**config.mk**
```make
export PLATFORM = ihp-sg13g2
export DESIGN_NAME = approx_mult_pipe
export DESIGN_NICKNAME = d
export VERILOG_FILES = /design/src/rtl/approx_mult_pkg.sv /design/src/rtl/approx_lo_rows.sv /design/src/rtl/approx_mult_pipe.sv
export SDC_FILE = /design/constraint.sdc
export NUM_CORES = 1
export LEC_CHECK = 0
export ABC_AREA = 1
export BUFFER_PORTS_ARGS = -buffer_cell sg13g2_buf_2
export CORE_MARGIN = 20
export CORE_UTILIZATION = 50
export DETAILED_ROUTE_END_ITERATION = 16
export PLACE_DENSITY = 0.71
export SKIP_CTS_REPAIR_TIMING = 1
export SLEW_MARGIN = 20
export SYNTH_ARGS = -nofsm -noshare
export SYNTH_HDL_FRONTEND = slang
export SYNTH_SLANG_ARGS = --single-unit
```
**constraint.sdc**
```tcl
create_clock -name clk -period 5.9 [get_ports clk]
set_clock_uncertainty 0.2 [all_clocks]
set_input_delay 1.18 -clock clk [delete_from_list [all_inputs] [get_ports clk]]
set_output_delay 1.18 -clock clk [all_outputs]
set_load 0.005 [all_outputs]
```
**src/rtl/approx_mult_pkg.sv**
```systemverilog
// Shared types and helpers for the approximate-multiplier pipeline:
// mode encoding, truncation mask construction and parameter legality.
package approx_mult_pkg;

    typedef enum logic {
        MODE_EXACT  = 1'b0,
        MODE_APPROX = 1'b1
    } mode_e;

    // Widest product supported (N=32); masks are built at this width and sliced.
    localparam int MAX_PROD_W = 64;

    function automatic logic [MAX_PROD_W-1:0] trunc_mask(input int n, input int cut);
        logic [MAX_PROD_W-1:0] m;
        m = '0;
        for (int c = 0; c < MAX_PROD_W; c++) begin
            if (c >= cut && c < 2 * n) begin
                m[c] = 1'b1;
            end
        end
        return m;
    endfunction

    function automatic bit params_legal(input int n, input int l, input int cut,
                                        input int tag_w, input int cnt_w);
        return (n >= 4) && (n <= 32) &&
               (l >= 1) && (l <= n - 1) &&
               (cut >= 0) && (cut <= 2 * n) &&
               (tag_w >= 1) && (cnt_w >= 1);
    endfunction

endpackage

```
**src/rtl/approx_lo_rows.sv**
```systemverilog
// Sums the L low partial-product rows twice: exactly, and with every column
// below CUT discarded. The difference between the two is the error distance.
module approx_lo_rows
    import approx_mult_pkg::*;
#(
    parameter int N   = 8,
    parameter int L   = 2,
    parameter int CUT = 6
) (
    input  logic [N-1:0]   y,
    input  logic [L-1:0]   x_lo,
    output logic [2*N-1:0] lo_exact,
    output logic [2*N-1:0] lo_trunc
);

    localparam logic [MAX_PROD_W-1:0] MASK_FULL = trunc_mask(N, CUT);
    localparam logic [2*N-1:0]        MASK      = MASK_FULL[2*N-1:0];

    logic [2*N-1:0] pp;

    always_comb begin
        lo_exact = '0;
        lo_trunc = '0;
        pp       = '0;
        for (int i = 0; i < L; i++) begin
            pp       = {{N{1'b0}}, y & {N{x_lo[i]}}} << i;
            lo_exact = lo_exact + pp;
            lo_trunc = lo_trunc + (pp & MASK);
        end
    end

endmodule

```
**src/rtl/approx_mult_pipe.sv**
```systemverilog
// Two-stage valid/ready N x N multiplier with selectable exact/approximate
// result, error-distance output, tag passthrough and saturating approx counter.
module approx_mult_pipe
    import approx_mult_pkg::*;
#(
    parameter int N     = 8,
    parameter int L     = 2,
    parameter int CUT   = 6,
    parameter int TAG_W = 4,
    parameter int CNT_W = 16
) (
    input  logic             clk,
    input  logic             rst_n,
    input  logic             in_valid,
    output logic             in_ready,
    input  logic [N-1:0]     x,
    input  logic [N-1:0]     y,
    input  logic             mode,
    input  logic [TAG_W-1:0] tag_in,
    output logic             out_valid,
    input  logic             out_ready,
    output logic [2*N-1:0]   z,
    output logic [2*N-1:0]   err,
    output logic             mode_out,
    output logic [TAG_W-1:0] tag_out,
    output logic [CNT_W-1:0] approx_cnt,
    input  logic             cnt_clr
);

    if (!params_legal(N, L, CUT, TAG_W, CNT_W)) begin : g_param_check
        $error("approx_mult_pipe: illegal parameter combination");
    end

    logic             s1_valid;
    logic [2*N-1:0]   s1_hi;
    logic [2*N-1:0]   s1_lo_exact;
    logic [2*N-1:0]   s1_lo_trunc;
    mode_e            s1_mode;
    logic [TAG_W-1:0] s1_tag;

    logic             s1_en;
    logic             s2_en;

    logic [2*N-1:0]   hi_prod;
    logic [2*N-1:0]   lo_exact;
    logic [2*N-1:0]   lo_trunc;

    logic [2*N-1:0]   hi_shift;
    logic [2*N-1:0]   exact_sum;
    logic [2*N-1:0]   approx_sum;
    logic [2*N-1:0]   lo_diff;

    assign s2_en    = !out_valid || out_ready;
    assign s1_en    = !s1_valid || s2_en;
    assign in_ready = s1_en;

    // The upper rows are identical in both modes, so they are one shared product.
    assign hi_prod = {{N{1'b0}}, y} * {{(N+L){1'b0}}, x[N-1:L]};

    approx_lo_rows #(
        .N   (N),
        .L   (L),
        .CUT (CUT)
    ) u_lo_rows (
        .y        (y),
        .x_lo     (x[L-1:0]),
        .lo_exact (lo_exact),
        .lo_trunc (lo_trunc)
    );

    always_ff @(posedge clk or negedge rst_n) begin
        if (!rst_n) begin
            s1_valid    <= 1'b0;
            s1_hi       <= '0;
            s1_lo_exact <= '0;
            s1_lo_trunc <= '0;
            s1_mode     <= MODE_EXACT;
            s1_tag      <= '0;
        end else if (s1_en) begin
            s1_valid <= in_valid;
            if (in_valid) begin
                s1_hi       <= hi_prod;
                s1_lo_exact <= lo_exact;
                s1_lo_trunc <= lo_trunc;
                s1_mode     <= mode_e'(mode);
                s1_tag      <= tag_in;
            end
        end
    end

    assign hi_shift   = s1_hi << L;
    assign exact_sum  = hi_shift + s1_lo_exact;
    assign approx_sum = hi_shift + s1_lo_trunc;
    assign lo_diff    = s1_lo_exact - s1_lo_trunc;

    always_ff @(posedge clk or negedge rst_n) begin
        if (!rst_n) begin
            out_valid <= 1'b0;
            z         <= '0;
            err       <= '0;
            mode_out  <= 1'b0;
            tag_out   <= '0;
        end else if (s2_en) begin
            out_valid <= s1_valid;
            if (s1_valid) begin
                z        <= (s1_mode == MODE_APPROX) ? approx_sum : exact_sum;
                err      <= (s1_mode == MODE_APPROX) ? lo_diff : '0;
                mode_out <= (s1_mode == MODE_APPROX);
                tag_out  <= s1_tag;
            end
        end
    end

    // Clear wins over a same-cycle increment; the count sticks at all-ones.
    always_ff @(posedge clk or negedge rst_n) begin
        if (!rst_n) begin
            approx_cnt <= '0;
        end else if (cnt_clr) begin
            approx_cnt <= '0;
        end else if (out_valid && out_ready && mode_out &&
                     (approx_cnt != {CNT_W{1'b1}})) begin
            approx_cnt <= approx_cnt + CNT_W'(1);
        end
    end

endmodule

```
==> results of run 1 <==
==> cells in the mapped netlist (all sizes together) <==
master / instances / area, um2
a21o: 5 / 63.5
a21oi: 66 / 631
a221oi: 1 / 14.5
a22oi: 6 / 65.1
and2: 2 / 18.1
and3: 1 / 12.7
buf: 36 / 470
dfrbpq: 83 / 4070
inv: 90 / 494
mux2: 2 / 36.3
nand2: 177 / 1430
nand2b: 18 / 180
nand3: 35 / 318
nand4: 1 / 10.9
nor2: 101 / 755
nor2b: 11 / 107
nor3: 19 / 172
nor4: 1 / 10.9
o21ai: 40 / 363
or2: 4 / 36.3
xnor2: 60 / 871
xor2: 24 / 348
==> routing by layer <==
metal / part of all wire, % / routed length (um)
Metal4: 3.1 / 565
Metal2: 53 / 9750
Metal5: 0 / 0
Metal3: 44 / 8150
==> layout make-up <==
cell class                 instances  share of cell area (%)
multi-input combinational        574                    46.2
sequential                        83                    34.5
timing repair buffer             113                    8.19
clock buffer                      17                    6.35
inverter                          90                    4.19
clock inverter                    13                   0.600
==> cell families (layout without fill, tap and decap cells) <==
kind of cell | count (synthesis) | after routing
simple gates | 370 | 370
flops | 83 | 83
buf+inv | 126 | 233
compound gates | 118 | 118
xor+xnor | 84 | 84
mux | 2 | 2
==> state kept, by name (all words and copies together), names as in the netlist <==
| name | flops |
|---|---|
| s1_lo_exact | 10 |
| err | 11 |
| s1_mode | 1 |
| out_valid | 1 |
| z | 16 |
| s1_lo_trunc | 4 |
| s1_tag | 4 |
| approx_cnt | 16 |
| s1_hi | 14 |
| tag_out | 4 |
| s1_valid | 1 |
| mode_out | 1 |
==> layout by cell type, fill, tap and decap left out, types with 2 or more instances in the layout <==
| cell | instances |
|---|---|
| nand2b_1 | 15 |
| or2_1 | 4 |
| inv_2 | 2 |
| xnor2_1 | 60 |
| a21oi_2 | 6 |
| nor2b_1 | 9 |
| nor3_1 | 19 |
| buf_1 | 33 |
| and2_1 | 2 |
| nand2b_2 | 3 |
| nor2b_2 | 2 |
| buf_16 | 16 |
| a21oi_1 | 60 |
| mux2_1 | 2 |
| nand3_1 | 35 |
| nand2_2 | 41 |
| buf_2 | 80 |
| inv_1 | 101 |
| nor2_2 | 6 |
| dfrbpq_1 | 83 |
| a22oi_1 | 6 |
| o21ai_1 | 40 |
| nand2_1 | 136 |
| xor2_1 | 24 |
| a21o_1 | 5 |
| nor2_1 | 95 |
==> critical path: cells and delay by family <==
| family | cells | cell delay (ps) |
|---|---|---|
| buffers and inverters | 3 | 210 |
| and+or+nand+nor | 2 | 200 |
==> per-stage QoR <==
step / utilization [%] / cells
2_1_floorplan: - / 783
3_3_place_gp: 54.3 / 860
3_5_place_dp: 54.3 / 860
4_1_cts: 58.4 / 890
5_1_grt: 58.4 / 890
6_report: 58.4 / 890
==> report_power, final <==
part	internal (uW)	switching [uW]
clock network	412	176
logic	215	269
registers	912	47.0
total	1540	492
==> how the worst max path moves through the flow <==
stage          startpoint  cells after the start   endpoint
2_1_floorplan        x[4]                     20  s1_hi[11]
3_3_place_gp         x[6]                     20  s1_hi[11]
3_5_place_dp         x[6]                     20  s1_hi[11]
4_1_cts         out_ready                      5   in_ready
5_1_grt              x[6]                     20  s1_hi[11]
6_report        out_ready                      5   in_ready
==> metrics, run 1 <==
type of the setup path with the least slack input port to output pin; main combinational cell family by area after synthesis simple AND/OR/NAND/NOR gates; xor-xnor portion of the synthesized cell area 11.6%; Hold Path Origin err[1]; overall via count from detail_route 5,019; Starting Density 51.8%; failing checks max-fanout violations; most prevalent standard cell on the critical path buf_2; Crit Path Max Fanout 3; Post-Synthesis Net Count 809; run status finished, violations left; relative slew slack 86.6%; area taken by multi-input logic gates 5450 um2; worst path required time 4520 ps; storage element area 4070 um2; number of diodes 0; Power Density 172 nW/um2; first-iteration detailed-routing DRC count 244; crit path setup slack, layout 2920 ps; Tot GR Track Use 7.57%; pins over their fanout limit 1; sum of negative setup slack 0 ps; Yosys cell types 32; post-route DRC violation count 0; Arrival @ worst endpoint 1600 ps; Top-Level Pins 81; Worst path slowest cell nand2b_1; fraction of layout instances using a drive strength above 1 17.6%; Achievable Freq 336 MHz; number of port buffers 80; Yosys warnings 1; total of endpoints with negative setup slack in the final report 0; Overflow after GRT 0; clock buffer count from CTS 17; clock tree from TritonCTS built; Routability Congestion 0.492; Reg-to-Reg End z[15]; portion of the post-synthesis area used by sequential elements 38.8%; post-detailed-placement cell area 11,000 um2; vias per cell 5.64; clock latency on the worst-skew pair 300 ps; share of the synthesized area in compound gates (AO/OA/AOI/OAI) 10.9%; clock-pin slew of the registers on the worst-case setup and hold paths 30 ps; crit start category input port; R2R cell count 20; GRT busiest layer Metal2; share of synthesized area spent on multiplexers 0.346%; largest net degree at the start of global routing 17; die boundary height 185 um; cells traversed along the worst timing path buf_2 > nand2b_1 > nor2_1 > inv_1 > buf_2; deepest clock path buffer count 2; Tightest Hold Check Type flip-flop to flip-flop; Post-Layout Inst Area 11,800 um2; Worst Hold Slack 87.5 ps; initial antenna violation count 0; post-synthesis simple-gate area fraction 29.1%; relative area change from synthesis to final layout 12.6%; worst reg-to-reg setup slack 3700 ps; count of final hold-check violations 0; HPWL after detailed placement 15,100 um; slew at the pin closest to its max-slew limit 337 ps; GR Layer Usage Metal4 0.0797%; CTS root buf buf_8; number of fill cells in the layout 1,111; critical register-to-register path startpoint s1_mode; Static Leakage 0.594 uW; pins over their slew limit 0; count of inserted tapcells 0; total number of nets in the final design 905; wire length of the first global-routing pass 30,400 um; type of destination of the critical path output pin; final routed wirelength across all metal layers 18,500 um; Pwr Total 2030 uW; wire length per cell after detailed routing 20.7 um; number of search-and-repair iterations in the first detailed-routing pass 4; crit share post-route 50.5%; pre-CTS setup slack 2640 ps; minimum clock period 2980 ps; Metal2 Track Usage GR 19.3%; width of the chip 185 um; Metal3 track utilization from global routing 11.8%; number of maximum-capacitance constraint violations 0; Max H-tree Level 4; post-synthesis sequential element count 83; unrepaired setup endpoints after global routing no; vias in the first global route 5,140; VDD IR max 7.47 mV; area of the die 34,100 um2; Post-Synthesis Mean Instance Area 13.4 um2; post-synthesis instance total 783; summed instance area of the synthesized netlist 10,500 um2; std cell rows 37; Max stage delay on crit path 110 ps; hold worst-path end err[1]; Routed Antenna Nets 0; clock sink count 83; Std-Cell Core Area 20,200 um2; worst hold path stage count 2
(Power assumes the default switching activity.)
==> run 2, diff against run 1 <==
--- a/config.mk
+++ b/config.mk
@@ -5,12 +5,12 @@
 export SDC_FILE = /design/constraint.sdc
 export NUM_CORES = 1
 export LEC_CHECK = 0
-export ABC_AREA = 1
+export ABC_AREA = 0
 export BUFFER_PORTS_ARGS = -buffer_cell sg13g2_buf_2
 export CORE_MARGIN = 20
 export CORE_UTILIZATION = 50
 export DETAILED_ROUTE_END_ITERATION = 16
-export PLACE_DENSITY = 0.71
+export PLACE_DENSITY = 0.73
 export SKIP_CTS_REPAIR_TIMING = 1
 export SLEW_MARGIN = 20
 export SYNTH_ARGS = -nofsm -noshare
==> constraint.sdc (replaced) <==
create_clock -name clk -period 2.72 [get_ports clk]
set_clock_uncertainty 0.2 [all_clocks]
set_input_delay 0.544 -clock clk [delete_from_list [all_inputs] [get_ports clk]]
set_output_delay 0.544 -clock clk [all_outputs]
set_load 0.005 [all_outputs]
==> run 2 against run 1 <==
  * Cell count up 14%
  * Sequential power is 120% higher
  * Routed wire length rose by 14%
  * Non-clock buffer count increased by 127
  * First-iteration DRC count is 15% higher
  * Synthesized area increased by 8.8%
  * Core utilization is 2.3 points higher
  * Sequential share of layout area fell by 4.3 points
  * Die area rose by 6.9%
  * Largest cell class unchanged
  * The flow still finishes with violations (max-fanout violations)
  * Critical path depth is 10 higher
==> metrics, run 2 <==
Metal2 Track Usage GR 20.1%; post-detailed-placement cell area 12,600 um2; worst setup path startpoint x[6]; crit share post-route 93.6%; final routed wirelength across all metal layers 21,100 um; total of endpoints with negative setup slack in the final report 0; number of maximum-capacitance constraint violations 0; first-iteration detailed-routing DRC count 281; Worst Hold Slack 80.1 ps; relative area change from synthesis to final layout 18.2%; Post-Layout Inst Area 13,500 um2; count of inserted tapcells 0; area of the die 36,500 um2; vias in the first global route 5,700; post-synthesis simple-gate area fraction 24.9%; Crit Path Max Fanout 5; clock-pin slew of the registers on the worst-case setup and hold paths 30 ps; sum of negative setup slack 0 ps; type of destination of the critical path flip-flop; clock tree from TritonCTS built; library cell occupying the most area in the post-synthesis netlist dfrbpq_1; cells traversed along the worst timing path buf_2 > buf_2 > and4_1 > a22oi_1 > o21ai_1 > xor2_1 > o21ai_1 > a21o_1 > a221oi_1 > nor4_2 > nor4_1 > or3_1 > o21ai_1 > xnor2_1 > o21ai_1; number of search-and-repair iterations in the first detailed-routing pass 4; leading cell type by number of instances after synthesis nand2_1; Top-Level Pins 81; number of fill cells in the layout 1,187; worst reg-to-reg setup slack 360 ps; post-synthesis instance total 814; share of the synthesized area in compound gates (AO/OA/AOI/OAI) 15.3%; post-synthesis sequential element count 83; relative slew slack 86.9%; commonest non-fill, non-tap cell in the layout nand2_1; portion of the post-synthesis area used by sequential elements 35.7%; critical register-to-register path startpoint s1_lo_exact[2]; wire length per cell after detailed routing 20.7 um; Tightest Hold Check Type flip-flop to flip-flop; top area cells in the synthesized netlist dfrbpq_1 (36%), xnor2_1 (9.9%), nand2_1 (9.6%); run status finished, violations left; std cell rows 39; CTS root buf buf_8; clock sink count 83; Post-Synthesis Mean Instance Area 14.0 um2; wire length of the first global-routing pass 34,000 um; width of the chip 191 um; worst hold path stage count 2; overall via count from detail_route 5,803; Tot GR Track Use 7.76%; Post-Synthesis Net Count 840; VDD IR max 5.68 mV; summed instance area of the synthesized netlist 11,400 um2; Static Leakage 0.629 uW; Std-Cell Core Area 22,200 um2; crit start category input port; number of diodes 0; Yosys top cell area share 35.7%; vias per cell 5.69; most prevalent standard cell on the critical path o21ai_1; GR Layer Usage Metal4 0.111%; xor-xnor portion of the synthesized cell area 13.9%; commonest cells after routing, fill and taps aside nand2_1 (150), buf_1 (135), o21ai_1 (110), buf_2 (101), dfrbpq_1 (83); Arrival @ worst endpoint 2500 ps; Pwr Total 4520 uW; post-route DRC violation count 0; largest net degree at the start of global routing 17; worst path required time 2680 ps; main combinational cell family by area after synthesis simple AND/OR/NAND/NOR gates; minimum clock period 2550 ps; slew at the pin closest to its max-slew limit 329 ps; Power Density 336 nW/um2; initial antenna violation count 0; top flip-flop cell by instance count after synthesis dfrbpq_1; die boundary height 191 um; Achievable Freq 393 MHz; unrepaired setup endpoints after global routing no; Metal3 track utilization from global routing 11.8%; Hold Path Origin err[9]; deepest clock path buffer count 2; number of port buffers 80; Routed Antenna Nets 0; pins over their fanout limit 1; hold worst-path end err[9]; clock buffer count from CTS 17; largest registers in the final layout approx_cnt (16), z (16), s1_hi (14); Reg-to-Reg End z[15]; clock latency on the worst-skew pair 290 ps; Commonest cells post-synth nand2_1 (150), o21ai_1 (110), dfrbpq_1 (83); Max H-tree Level 4; Max stage delay on crit path 220 ps; GRT busiest layer Metal2; Yosys cell types 34; R2R cell count 13; total number of nets in the final design 1,034; Routability Congestion 0.528; Overflow after GRT 0; Starting Density 51.3%; type of the setup path with the least slack input port to flip-flop; fraction of layout instances using a drive strength above 1 13.0%; Yosys warnings 1; failing checks max-fanout violations; pins over their slew limit 0; count of final hold-check violations 0; share of synthesized area spent on multiplexers 3.02%; HPWL after detailed placement 17,200 um; Worst path slowest cell xor2_1
[run 2: logic make-up after synthesis]
family	Yosys count
and+or+nand+nor	342
AOI/OAI and AO/OA	180
xor gates and xnor gates	109
DFF	83
buffers and inverters	81
muxes	19
[run 2: per-layer routing]
metal	routed length (um)	part of all wire [%]
Metal2	11400	54
Metal4	592	2.8
Metal5	5	0.024
Metal3	9080	43
[run 2: layout make-up]
class / instances / area (um2) / share of cell area, %
Clock buffer: 17 / 749 / 5.56
Clock inverter: 13 / 70.8 / 0.525
Inverter: 16 / 87.1 / 0.646
Multi-Input combinational cell: 650 / 6510 / 48.3
Sequential cell: 83 / 4070 / 30.2
Timing Repair Buffer: 240 / 1990 / 14.8
[run 2: worst max path at each step]
stage | slack [ps] | end
floorplan | 80 | s1_hi[10]
global placement | -50 | s1_hi[10]
detailed placement | -130 | s1_hi[10]
CTS | 170 | s1_hi[10]
global route | 30 | s1_hi[12]
finish | 170 | s1_hi[12]
[run 2: through the flow]
stage	instances	util (%)	worst slack (ps)
after floorplan	814	-	79.6
after global placement	986	56.9	-52.4
after detailed placement	986	56.9	-132
after CTS	1016	60.6	166
after global routing	1019	60.7	34.5
final	1019	60.7	174
[run 2: critical path: cells and delay by family]
kind | cells | cell delay (ps)
buf+inv | 2 | 160
simple gates | 4 | 620
xor+xnor | 2 | 320
compound gates | 7 | 860
[run 2: power by group]
part           switching, uW  total [uW]  internal, uW
clock                    382        1280           893
combinational            586        1130           547
sequential               128        2110          1990
total                   1100        4520          3430
